===== src/rtl/sub_pkg.sv =====
// Shared types and limits for the bit-serial subtractor controller and its cell.
// Supported operand widths are WIDTH_MIN..WIDTH_MAX.
package sub_pkg;

    typedef enum logic [1:0] {
        IDLE = 2'd0,
        RUN  = 2'd1,
        DONE = 2'd2
    } sub_state_t;

    localparam int WIDTH_MIN = 2;
    localparam int WIDTH_MAX = 64;

endpackage


===== src/rtl/full_sub.sv =====
// One-bit full subtractor: d = x - y - bin, with the borrow out of this bit in bout.
module full_sub (
    input  logic x,
    input  logic y,
    input  logic bin,
    output logic d,
    output logic bout
);

    assign d    = x ^ y ^ bin;
    // A borrow is needed when y + bin exceeds x.
    assign bout = (~x & (y | bin)) | (y & bin);

endmodule


===== src/rtl/serial_sub_ctrl.sv =====
// Bit-serial subtractor: feeds one full_sub cell LSB first over WIDTH cycles and
// presents diff = a - b with the final borrow through a start/done handshake.
module serial_sub_ctrl
    import sub_pkg::*;
#(
    parameter int WIDTH = 8
) (
    input  logic             clk,
    input  logic             rst_n,
    input  logic             start,
    input  logic [WIDTH-1:0] a,
    input  logic [WIDTH-1:0] b,
    output logic             busy,
    output logic             done,
    output logic [WIDTH-1:0] diff,
    output logic             borrow
);

    localparam int CW = $clog2(WIDTH);

    sub_state_t       state_reg, state_next;
    logic [WIDTH-1:0] sa_reg, sb_reg;
    logic [WIDTH-2:0] acc_reg;
    logic [WIDTH-1:0] diff_reg;
    logic             bf_reg, borrow_reg;
    logic [CW-1:0]    cnt_reg;

    logic             dbit, bout, last_bit;
    logic [WIDTH-1:0] acc_shifted;

    full_sub u_cell (
        .x    (sa_reg[0]),
        .y    (sb_reg[0]),
        .bin  (bf_reg),
        .d    (dbit),
        .bout (bout)
    );

    // The current bit enters at the MSB; after WIDTH shifts the first bit sits at bit 0.
    assign acc_shifted = {dbit, acc_reg};
    assign last_bit    = (cnt_reg == CW'(WIDTH - 1));

    always_comb begin
        state_next = state_reg;
        case (state_reg)
            IDLE:    if (start) state_next = RUN;
            RUN:     if (last_bit) state_next = DONE;
            DONE:    state_next = IDLE;
            default: state_next = IDLE;
        endcase
    end

    always_ff @(posedge clk or negedge rst_n) begin
        if (!rst_n) begin
            state_reg  <= IDLE;
            sa_reg     <= '0;
            sb_reg     <= '0;
            acc_reg    <= '0;
            diff_reg   <= '0;
            bf_reg     <= 1'b0;
            borrow_reg <= 1'b0;
            cnt_reg    <= '0;
        end else begin
            state_reg <= state_next;
            case (state_reg)
                IDLE: begin
                    if (start) begin
                        sa_reg  <= a;
                        sb_reg  <= b;
                        acc_reg <= '0;
                        bf_reg  <= 1'b0;
                        cnt_reg <= '0;
                    end
                end
                RUN: begin
                    sa_reg  <= sa_reg >> 1;
                    sb_reg  <= sb_reg >> 1;
                    acc_reg <= acc_shifted[WIDTH-1:1];
                    bf_reg  <= bout;
                    if (last_bit) begin
                        // Outputs move only here, so no partial result is ever visible.
                        diff_reg   <= acc_shifted;
                        borrow_reg <= bout;
                    end else begin
                        cnt_reg <= cnt_reg + CW'(1);
                    end
                end
                default: ;
            endcase
        end
    end

    assign busy   = (state_reg == RUN);
    assign done   = (state_reg == DONE);
    assign diff   = diff_reg;
    assign borrow = borrow_reg;

endmodule


===== config.mk =====
export PLATFORM = asap7
export DESIGN_NAME = serial_sub_ctrl
export DESIGN_NICKNAME = d
export VERILOG_FILES = /design/src/rtl/sub_pkg.sv /design/src/rtl/full_sub.sv /design/src/rtl/serial_sub_ctrl.sv
export SDC_FILE = /design/constraint.sdc
export NUM_CORES = 1
export LEC_CHECK = 0
export BUFFER_PORTS_ARGS = -buffer_cell BUFx4_ASAP7_75t_R
export CORE_ASPECT_RATIO = 0.5
export CORE_UTILIZATION = 55
export CORNER = WC
export CTS_CLUSTER_DIAMETER = 40
export DETAILED_ROUTE_END_ITERATION = 10
export GPL_TIMING_DRIVEN = 0
export PLACE_DENSITY = 0.78
export SYNTH_ARGS = -nofsm -noshare
export SYNTH_HDL_FRONTEND = slang
export SYNTH_SLANG_ARGS = --single-unit

===== constraint.sdc =====
# times in ps, capacitances in fF
create_clock -name clk -period 398 [get_ports clk]
set_input_delay 39.8 -clock clk [delete_from_list [all_inputs] [get_ports clk]]
set_output_delay 39.8 -clock clk [all_outputs]
set_load 2 [all_outputs]

==> results of run 1 <==
-- cell type report --
class | count | share of cell area [%]
flip-flops and latches | 38 | 42.0
multi-input cells | 91 | 28.7
repair buffers | 39 | 10.9
inverters | 35 | 4.85
tie cells | 38 | 4.85
plain buffers | 10 | 3.36
well taps | 36 | 3.06
clock buffers | 7 | 2.26
-- worst min-delay path: stages --
cell	delay [ps]
BUFx2	19
BUFx2	23
BUFx4	73
-- power breakdown --
part | leakage (nW) | internal [W] | total (W) | switching (W)
Clock | 13.2 | 0.0000265 | 0.0000534 | 0.0000269
Combinational | 216 | 0.000144 | 0.000270 | 0.000126
Sequential | 89.9 | 0.000153 | 0.000188 | 0.0000341
Total | 320 | 0.000324 | 0.000511 | 0.000187
-- cells in the final DEF, fill, tap and decap left out --
cell and count:
AO22x1 4, OR4x1 3, NAND2x2 1, OA211x2 14
BUFx3 2, OA21x2 10, BUFx4 27, AO32x1 1
NAND2x1 9, AND2x2 5, AO21x1 3, BUFx10 2
INVx3 3, OAI22x1 7, INVx4 1, INVx1 31
DFFASRHQNx1 38, BUFx12f 1, BUFx2 19, OR3x1 14
BUFx6f 3, OAI21x1 1, FAx1 1, NOR2x1 2
AO21x2 1, TIEHIx1 38, BUFx4f 2, AOI21x1 15
-- cell families after synthesis --
logic type                 after synthesis  share of synthesized area, %
AOI/OAI and AO/OA                       56                          24.2
buffers and inverters                   46                          10.4
DFF                                     38                          53.1
and+or+nand+nor                         34                          11.4
adders and majority gates                1                         0.753
other                                    1                         0.161
-- worst paths after layout --
check	from	end	cells past startpoint
worst min register to register	sa_reg[6]	sa_reg[6]	1
worst min-delay path	rst_n	diff[4]	3
worst max-delay path	state_reg[0]	sa_reg[0]	6
min in group clk	b[0]	sb_reg[0]	4
max in group asynchronous	rst_n	sb_reg[4]	3
worst max register to register	state_reg[0]	sa_reg[0]	6
-- routing by layer --
layer / part of all wire (%) / global-route usage, % / vias to the layer above
M1: - / - / 706
M4: 10 / 3.07 / 23
M5: 3.6 / 2.26 / 0
M2: 40 / 16.8 / 1014
M6: 0 / 0 / 0
M3: 47 / 13.3 / 92
M7: 0 / 0 / -
-- repair_timing --
item                                   4_1_cts  5_1_grt
setup endpoints to repair                    2        3
endpoints found under the hold margin       38        7
pin swaps                                    0        1
gates resized for setup                      0        7
hold buffers                                 1        1
setup buffers                                3        5
-- metrics by stage --
step	util (%)	TNS, ps	setup slack, ps	cell area, um^2
3_5_place_dp	68.2	0	22.2	32.7
6_report	71.3	0	10.2	34.3
5_1_grt	71.3	0	1.29	34.3
3_3_place_gp	68.2	0	22.3	32.7
2_1_floorplan	-	0	45.4	28.7
4_1_cts	70.4	-10.3	-10.3	33.8
==> out/qor.yml, run 1 <==
status: "finished, final reports clean"
drive_gt1_share_pct: 35.3
yosysSeqAreaShare_pct: 53.1
insertion_delay_ps: 77
path_class: "flip-flop to flip-flop"
startpoint_type: "flip-flop"
period_share_pct: 97.4
clockRootBuffer: "BUFx2"
grt_pass1_wl_um: 762
io_buffers: 29
multi_input_area_um2: 9.83
cts.sink_count: 38
m4_length_um: 45
yosysUniqueCellTypes: 25
synth-seq-cells: 38
grt_pass1_vias: 1749
cts.clk_slew.worst_paths_ps: 51
gr-total-overflow: 0
syn_avg_cell_area_um2: 0.154
firstDrtPassIters: 3
vias: 1835
clock_path_buffers: 2
clock_skew_ps: 8.20
die_h_um: 6.96
track_usage_pct: 7.14
num_io_pins: 30
synth_ff_type: "DFFASRHQNx1"
dp_hpwl_um: 311
critPathSlowestCell: "DFFASRHQNx1"
ant_nets: 0
wirelength_um: 446
ys_top_cells_by_area: "DFFASRHQNx1 53%, AOI21x1 6.5%, OA211x2 6.0%"
leakagePower_nw: 320
drv_cap: 0
synth_top_cell_area_share_pct: 53.1
htreeDepth: 2
crit_chain: "INVx3, BUFx2, OA21x2, BUFx2, OA211x2, AOI21x1"
synth_most_common_cell: "DFFASRHQNx1"
regToRegSetupSlack_ps: 10
hold_path_class: "input pin to async pin"
wire_per_inst_um: 1.52
drc: 0
n_fill_cell: 267
num_rows: 18
max_stage_delay_ps: 115
numCtsBuffers: 5
finalHoldViolCount: 0
dp_cells: 278
async_reset_ff_share_pct: 100
core_um2: 48.0
crit_arrival_ps: 435
holdWs_ps: 21.4
antenna_cells: 0
setup_viol_count_final: 0
required_ps: 445
grt_max_degree: 39
power.density_mw_per_mm2: 14900
timing.fmax_mhz: 2580
slew_viol_final: 0
yosysTopAreaCell: "DFFASRHQNx1"
path_buf_inv: 3
critPathMaxFanout: 10
via_per_inst: 6.24
p_total_w: 0.000511
yosys_warnings: 1
drtIter0Drc: 35
ys_top_cells_by_count: "38 x DFFASRHQNx1, 31 x INVx1, 15 x AOI21x1"
relSlewSlack_pct: 56.9
m2Wirelength_um: 177
path_delay_family: "compound AO/OA/AOI/OAI gates"
fin_cells: 294
peakVddDrop_v: 0.00608
worstSetupEndpointType: "flip-flop"
synth_cells: 176
gp_congestion: 0.525
tightest_slew_ps: 138
m3_length_um: 208
cts_tree: "done"
area_delta_synth_final_pct: 26.4
initial_core_util_pct: 56.4
die_area_um2: 83.1
layout.nets: 278
fin_crit_ps: 388
register_area_um2: 14.4
synth_area_um2: 27.1
die_w_um: 11.9
rsz0062_at_grt: "no"
cpMostUsedCell: "BUFx2"
Note: power is estimated with default switching activity, not from simulation.
==> run 2, diff against run 1 <==
--- a/config.mk
+++ b/config.mk
@@ -11,4 +11,5 @@
 export CORNER = WC
 export CTS_CLUSTER_DIAMETER = 40
+export CTS_CLUSTER_SIZE = 12
 export DETAILED_ROUTE_END_ITERATION = 10
 export GPL_TIMING_DRIVEN = 0
==> constraint.sdc (replaced) <==
# times in ps, capacitances in fF
create_clock -name clk -period 390 [get_ports clk]
set_input_delay 78 -clock clk [delete_from_list [all_inputs] [get_ports clk]]
set_output_delay 78 -clock clk [all_outputs]
set_load 2 [all_outputs]
==> run 2 against run 1 <==
Sequential share of layout area is 0.27 points lower. Critical endpoint is now done. Largest power group unchanged. Global-route usage up 0.12 points. Utilization increased by 0.46 points. The run now ends with setup timing unresolved. Non-clock buffer count stayed put.
==> out/qor.yml, run 2 (same netlist as run 1, synthesis figures left out) <==
worstSetupEndpointType: "output pin"
initial_core_util_pct: 56.4  # unchanged
grt_max_degree: 39  # unchanged
wire_per_inst_um: 1.54  # +1.3%
ctsHoldBuffers: 0  # -1
dp_hpwl_um: 311  # unchanged
wirelength_um: 452  # +1.3%
drc: 0  # unchanged
ant_nets: 0  # unchanged
gr-total-overflow: 0  # unchanged
fin_crit_ps: 396
die_h_um: 6.96  # unchanged
timing.fmax_mhz: 2520
cts.clk_slew.worst_paths_ps: 53  # about the same
startpoint_type: "flip-flop"
crit_chain: "BUFx3, INVx3, BUFx6f, AND2x4, BUFx6f"
vias: 1837  # +0.11%
tightest_slew_ps: 138  # +0.249 ps
critPathSlowestCell: "DFFASRHQNx1"
cts_tree: "done"
leakagePower_nw: 326  # +2.1%
final_cell_mix: "38 x DFFASRHQNx1, 38 x TIEHIx1, 31 x INVx1"
gp_congestion: 0.525  # unchanged
grt_pass1_vias: 1754  # +0.29%
critPathMaxFanout: 3  # -7
hold_path_class: "input pin to async pin"
detailedPlace.worstSlack_ps: 9.75  # -12.5 ps
power.density_mw_per_mm2: 15400  # +3.3%
finalHoldViolCount: 0  # unchanged
m2Wirelength_um: 175  # -1.1%
drtIter0Drc: 77  # +120%
m4_length_um: 51  # +13%
insertion_delay_ps: 78  # about the same
relSlewSlack_pct: 56.8  # -0.078 points
cpMostUsedCell: "BUFx6f"
period_share_pct: 102
required_ps: 312  # -133 ps
clock_skew_ps: 8.47  # +0.272 ps
area_delta_synth_final_pct: 27.2
clockRootBuffer: "BUFx2"
via_per_inst: 6.25  # +0.11%
path_class: "flip-flop to output pin"
num_rows: 18  # unchanged
layout.nets: 278  # unchanged
antenna_cells: 0  # unchanged
drive_gt1_share_pct: 35.3  # unchanged
drv_cap: 0  # unchanged
slew_viol_final: 0  # unchanged
crit_arrival_ps: 318  # -116 ps
grt_pass1_wl_um: 774  # +1.6%
violations: "setup timing"
die_w_um: 11.9  # unchanged
rsz0062_at_grt: "yes"
track_usage_pct: 7.26  # +0.12 points
n_fill_cell: 261  # -2.2%
die_area_um2: 83.1  # unchanged
cts.sink_count: 38  # unchanged
peakVddDrop_v: 0.00639  # +5.0%
core_um2: 48.0  # unchanged
numCtsBuffers: 5  # unchanged
firstDrtPassIters: 4  # +1
htreeDepth: 2  # unchanged
topRoutingLayerUsed: "M5"
finalSetupTns_ps: -12.1  # -12.1 ps
p_total_w: 0.000532  # +3.9%
finalWorstSetupSlack_ps: -6.22  # -16.4 ps
status: "complete, but fails checks"
clock_path_buffers: 2  # unchanged
max_stage_delay_ps: 114  # about the same
num_io_pins: 30  # unchanged
m3_length_um: 208  # unchanged
io_buffers: 29  # unchanged
setup_viol_count_final: 2  # +2
-- run 2: changes by cell type in the layout (fill, tap and decap cells not counted) --
cell	previous run	this run
BUFx2	19	17
BUFx3	2	4
BUFx4f	2	0
BUFx6f	3	5
AND2x2	5	4
AND2x4	0	1
INVx3	3	2
INVx8	0	1
-- run 2: power by group --
| part | internal (W) | switching (W) | total [W] |
|---|---|---|---|
| clock | 0.0000271 | 0.0000276 | 0.0000546 |
| sequential | 0.000157 | 0.0000346 | 0.000191 |
| combinational | 0.000153 | 0.000132 | 0.000286 |
| total | 0.000337 | 0.000194 | 0.000532 |
-- run 2: metrics by stage --
stage,cells,util [%],cell area [um^2],hold slack (ps)
after floorplan,213,-,28.7,49.8
after global placement,278,68.2,32.7,81.6
after detailed placement,278,68.2,32.7,82.5
after CTS,290,71.1,34.1,15.8
after global routing,294,71.8,34.5,13.0
final,294,71.8,34.5,12.9
-- run 2: layout make-up --
| cell class | count | area, um^2 | share of cell area [%] |
|---|---|---|---|
| buffer | 10 | 1.17 | 3.38 |
| timing repair buffer | 39 | 3.81 | 11.0 |
| inverter | 35 | 1.74 | 5.03 |
| multi-input combinational | 91 | 9.89 | 28.7 |
| sequential | 38 | 14.4 | 41.8 |
| clock buffer | 7 | 0.773 | 2.24 |
| tie | 38 | 1.66 | 4.82 |
| tap | 36 | 1.05 | 3.04 |
-- run 2: what timing repair did --
item	in CTS	in global routing
setup buffers	6	4
pin swaps	1	1
resized for setup	13	2
hold endpoints to repair	0	0
setup endpoints to repair	2	13
-- run 2: path summary, 6_finish.rpt --
path	slack, ps	start	depth (start not counted)	to
max reg2reg	6	state_reg[1]	7	sb_reg[2]
max in group asynchronous	327	rst_n	1	sb_reg[4]
min in group clk	61	b[0]	4	sb_reg[0]
min reg2reg	81	sa_reg[5]	1	sa_reg[5]
min	13	rst_n	1	diff[2]
max	-6	state_reg[1]	5	done
-- run 2: critical path, delay by kind of cell (launching register included) --
family	cells	cell delay, ps
buf+inv	4	100
simple gates	1	26
flops	1	114
-- run 2: layer usage --
layer	up-vias	GRT usage (%)
M7	-	0
M6	0	0
M5	0	2.21
M4	23	3.07
M3	108	13.3
M2	1000	17.4
M1	706	-
==> run 3, diff against run 2 <==
clock period = 490 ps   (was 390 ps; I/O delays follow)
==> run 3 against run 2 <==
The run now ends clean. Largest power group unchanged. Routed wire length shrank 2.4%. Clock-buffer cell count stayed put. Highest routed layer unchanged. Critical endpoint unchanged. Register-to-register slack improved by 89 ps. Global-route usage down 0.22 points. Largest cell class unchanged. Sequential power fell by 20%.
==> out/qor.yml, run 3 (same netlist as run 1, synthesis figures left out) <==
hold_path_class: "input pin to async pin"
power.density_mw_per_mm2: 12200  # -21%
crit_arrival_ps: 378  # +60 ps
peakVddDrop_v: 0.00488  # -24%
gr-total-overflow: 0  # unchanged
finalHoldViolCount: 0  # unchanged
area_delta_synth_final_pct: 24.4
period_share_pct: 97.2
clock_skew_ps: 8.55  # +0.0814 ps
timing.fmax_mhz: 2100
grt_pass1_wl_um: 752  # -2.8%
relSlewSlack_pct: 58.1  # +1.3 points
io_buffers: 29  # unchanged
wirelength_um: 441  # -2.4%
die_area_um2: 83.1  # unchanged
layout.nets: 272  # -2.2%
drc: 0  # unchanged
wire_per_inst_um: 1.53  # -0.40%
firstDrtPassIters: 3  # -1
required_ps: 392  # +80 ps
worstSetupEndpointType: "output pin"
die_h_um: 6.96  # unchanged
finalSetupTns_ps: 0  # +12.1 ps
clockRootBuffer: "BUFx2"
slew_viol_final: 0  # unchanged
insertion_delay_ps: 77  # about the same
final_cell_mix: "38 x DFFASRHQNx1, 38 x TIEHIx1, 31 x INVx1"
critPathMaxFanout: 10  # +7
setup_viol_count_final: 0  # -2
vias: 1796  # -2.2%
design_area_um2: 33.7  # -2.2%
status: "finished, final reports clean"
ctsResizeCount: 0  # -13
antenna_cells: 0  # unchanged
ctsHoldBuffers: 0  # unchanged
cts_tree: "done"
placed_area_um2: 32.7  # unchanged
fin_crit_ps: 476
grt_pass1_vias: 1724  # -1.7%
htreeDepth: 2  # unchanged
track_usage_pct: 7.04  # -0.22 points
rsz0062_at_grt: "no"
core_um2: 48.0  # unchanged
gp_congestion: 0.525  # unchanged
ant_nets: 0  # unchanged
cts.sink_count: 38  # unchanged
n_fill_cell: 270  # +3.4%
numCtsBuffers: 5  # unchanged
dp_hpwl_um: 311  # unchanged
path_class: "flip-flop to output pin"
initial_core_util_pct: 56.4  # unchanged
multi_input_area_um2: 9.83  # -0.59%
num_io_pins: 30  # unchanged
die_w_um: 11.9  # unchanged
grt_max_degree: 39  # unchanged
num_rows: 18  # unchanged
via_per_inst: 6.24  # -0.20%
startpoint_type: "flip-flop"
clock_path_buffers: 2  # unchanged
drtIter0Drc: 42  # -45%
cts.clk_slew.worst_paths_ps: 53  # about the same
register_area_um2: 14.4  # unchanged
drv_cap: 0  # unchanged
tightest_slew_ps: 134  # -4.15 ps
leakagePower_nw: 306  # -6.4%
drive_gt1_share_pct: 33.7  # -1.5 points
## run 3: changes by cell type in the layout (fill, tap and decap cells not counted)
cell and change:
INVx3 +1, BUFx3 -2, BUFx4 +2, BUFx2 -3, BUFx6f -3, AND2x4 -1, AND2x2 +1, INVx8 -1
## run 3: what timing repair did
item / in CTS / in global routing
setup buffers: 1 / 2
pin swaps: 0 / 0
endpoints found under the setup margin: 1 / 1
hold endpoints to repair: 0 / 0
## run 3: worst paths after layout
path | cells past startpoint | end | slack, ps | start
max | 4 | done | 14 | state_reg[1]
min | 1 | diff[2] | 34 | rst_n
max reg2reg | 5 | sa_reg[0] | 94 | state_reg[1]
min reg2reg | 1 | sa_reg[5] | 81 | sa_reg[5]
max in group asynchronous | 1 | sa_reg[6] | 409 | rst_n
min in group clk | 1 | sa_reg[5] | 81 | sa_reg[5]
## run 3: critical path: stages (launching register included)
cell	delay [ps]
DFFASRHQNx1	134
INVx3	44
BUFx3	50
AND2x2	36
BUFx4	35
## run 3: layout make-up
class | count | share of cell area [%]
sequential | 38 | 42.7
multi-input combinational | 91 | 29.1
timing repair buffer | 32 | 9.43
inverter | 35 | 4.93
tie | 38 | 4.93
buffer | 11 | 3.46
tap | 36 | 3.11
clock buffer | 7 | 2.29
## run 3: layer usage
metal  vias up  GRT usage [%]  wire [um]
M1         694              -          -
M2         984           16.6        174
M3          94           13.1        207
M4          24           3.07         43
M5           0           2.16         15
M6           0              0          0
M7           -              0          0
## run 3: where the power goes
group | switching, W | internal, W
logic | 0.000101 | 0.000115
registers | 0.0000281 | 0.000125
clock network | 0.0000218 | 0.0000215
## run 3: through the flow
stage               worst slack (ps)  hold slack [ps]  utilization, %  cells  total power (W)
floorplan                        137             69.8               -    213         0.000327
global placement                88.8             81.6            68.2    278         0.000365
detailed placement              89.8             82.5            68.2    278         0.000368
CTS                             2.93             35.8            69.9    286         0.000411
global route                    2.66             34.4            70.2    288         0.000429
finish                          14.0             34.3            70.2    288         0.000412
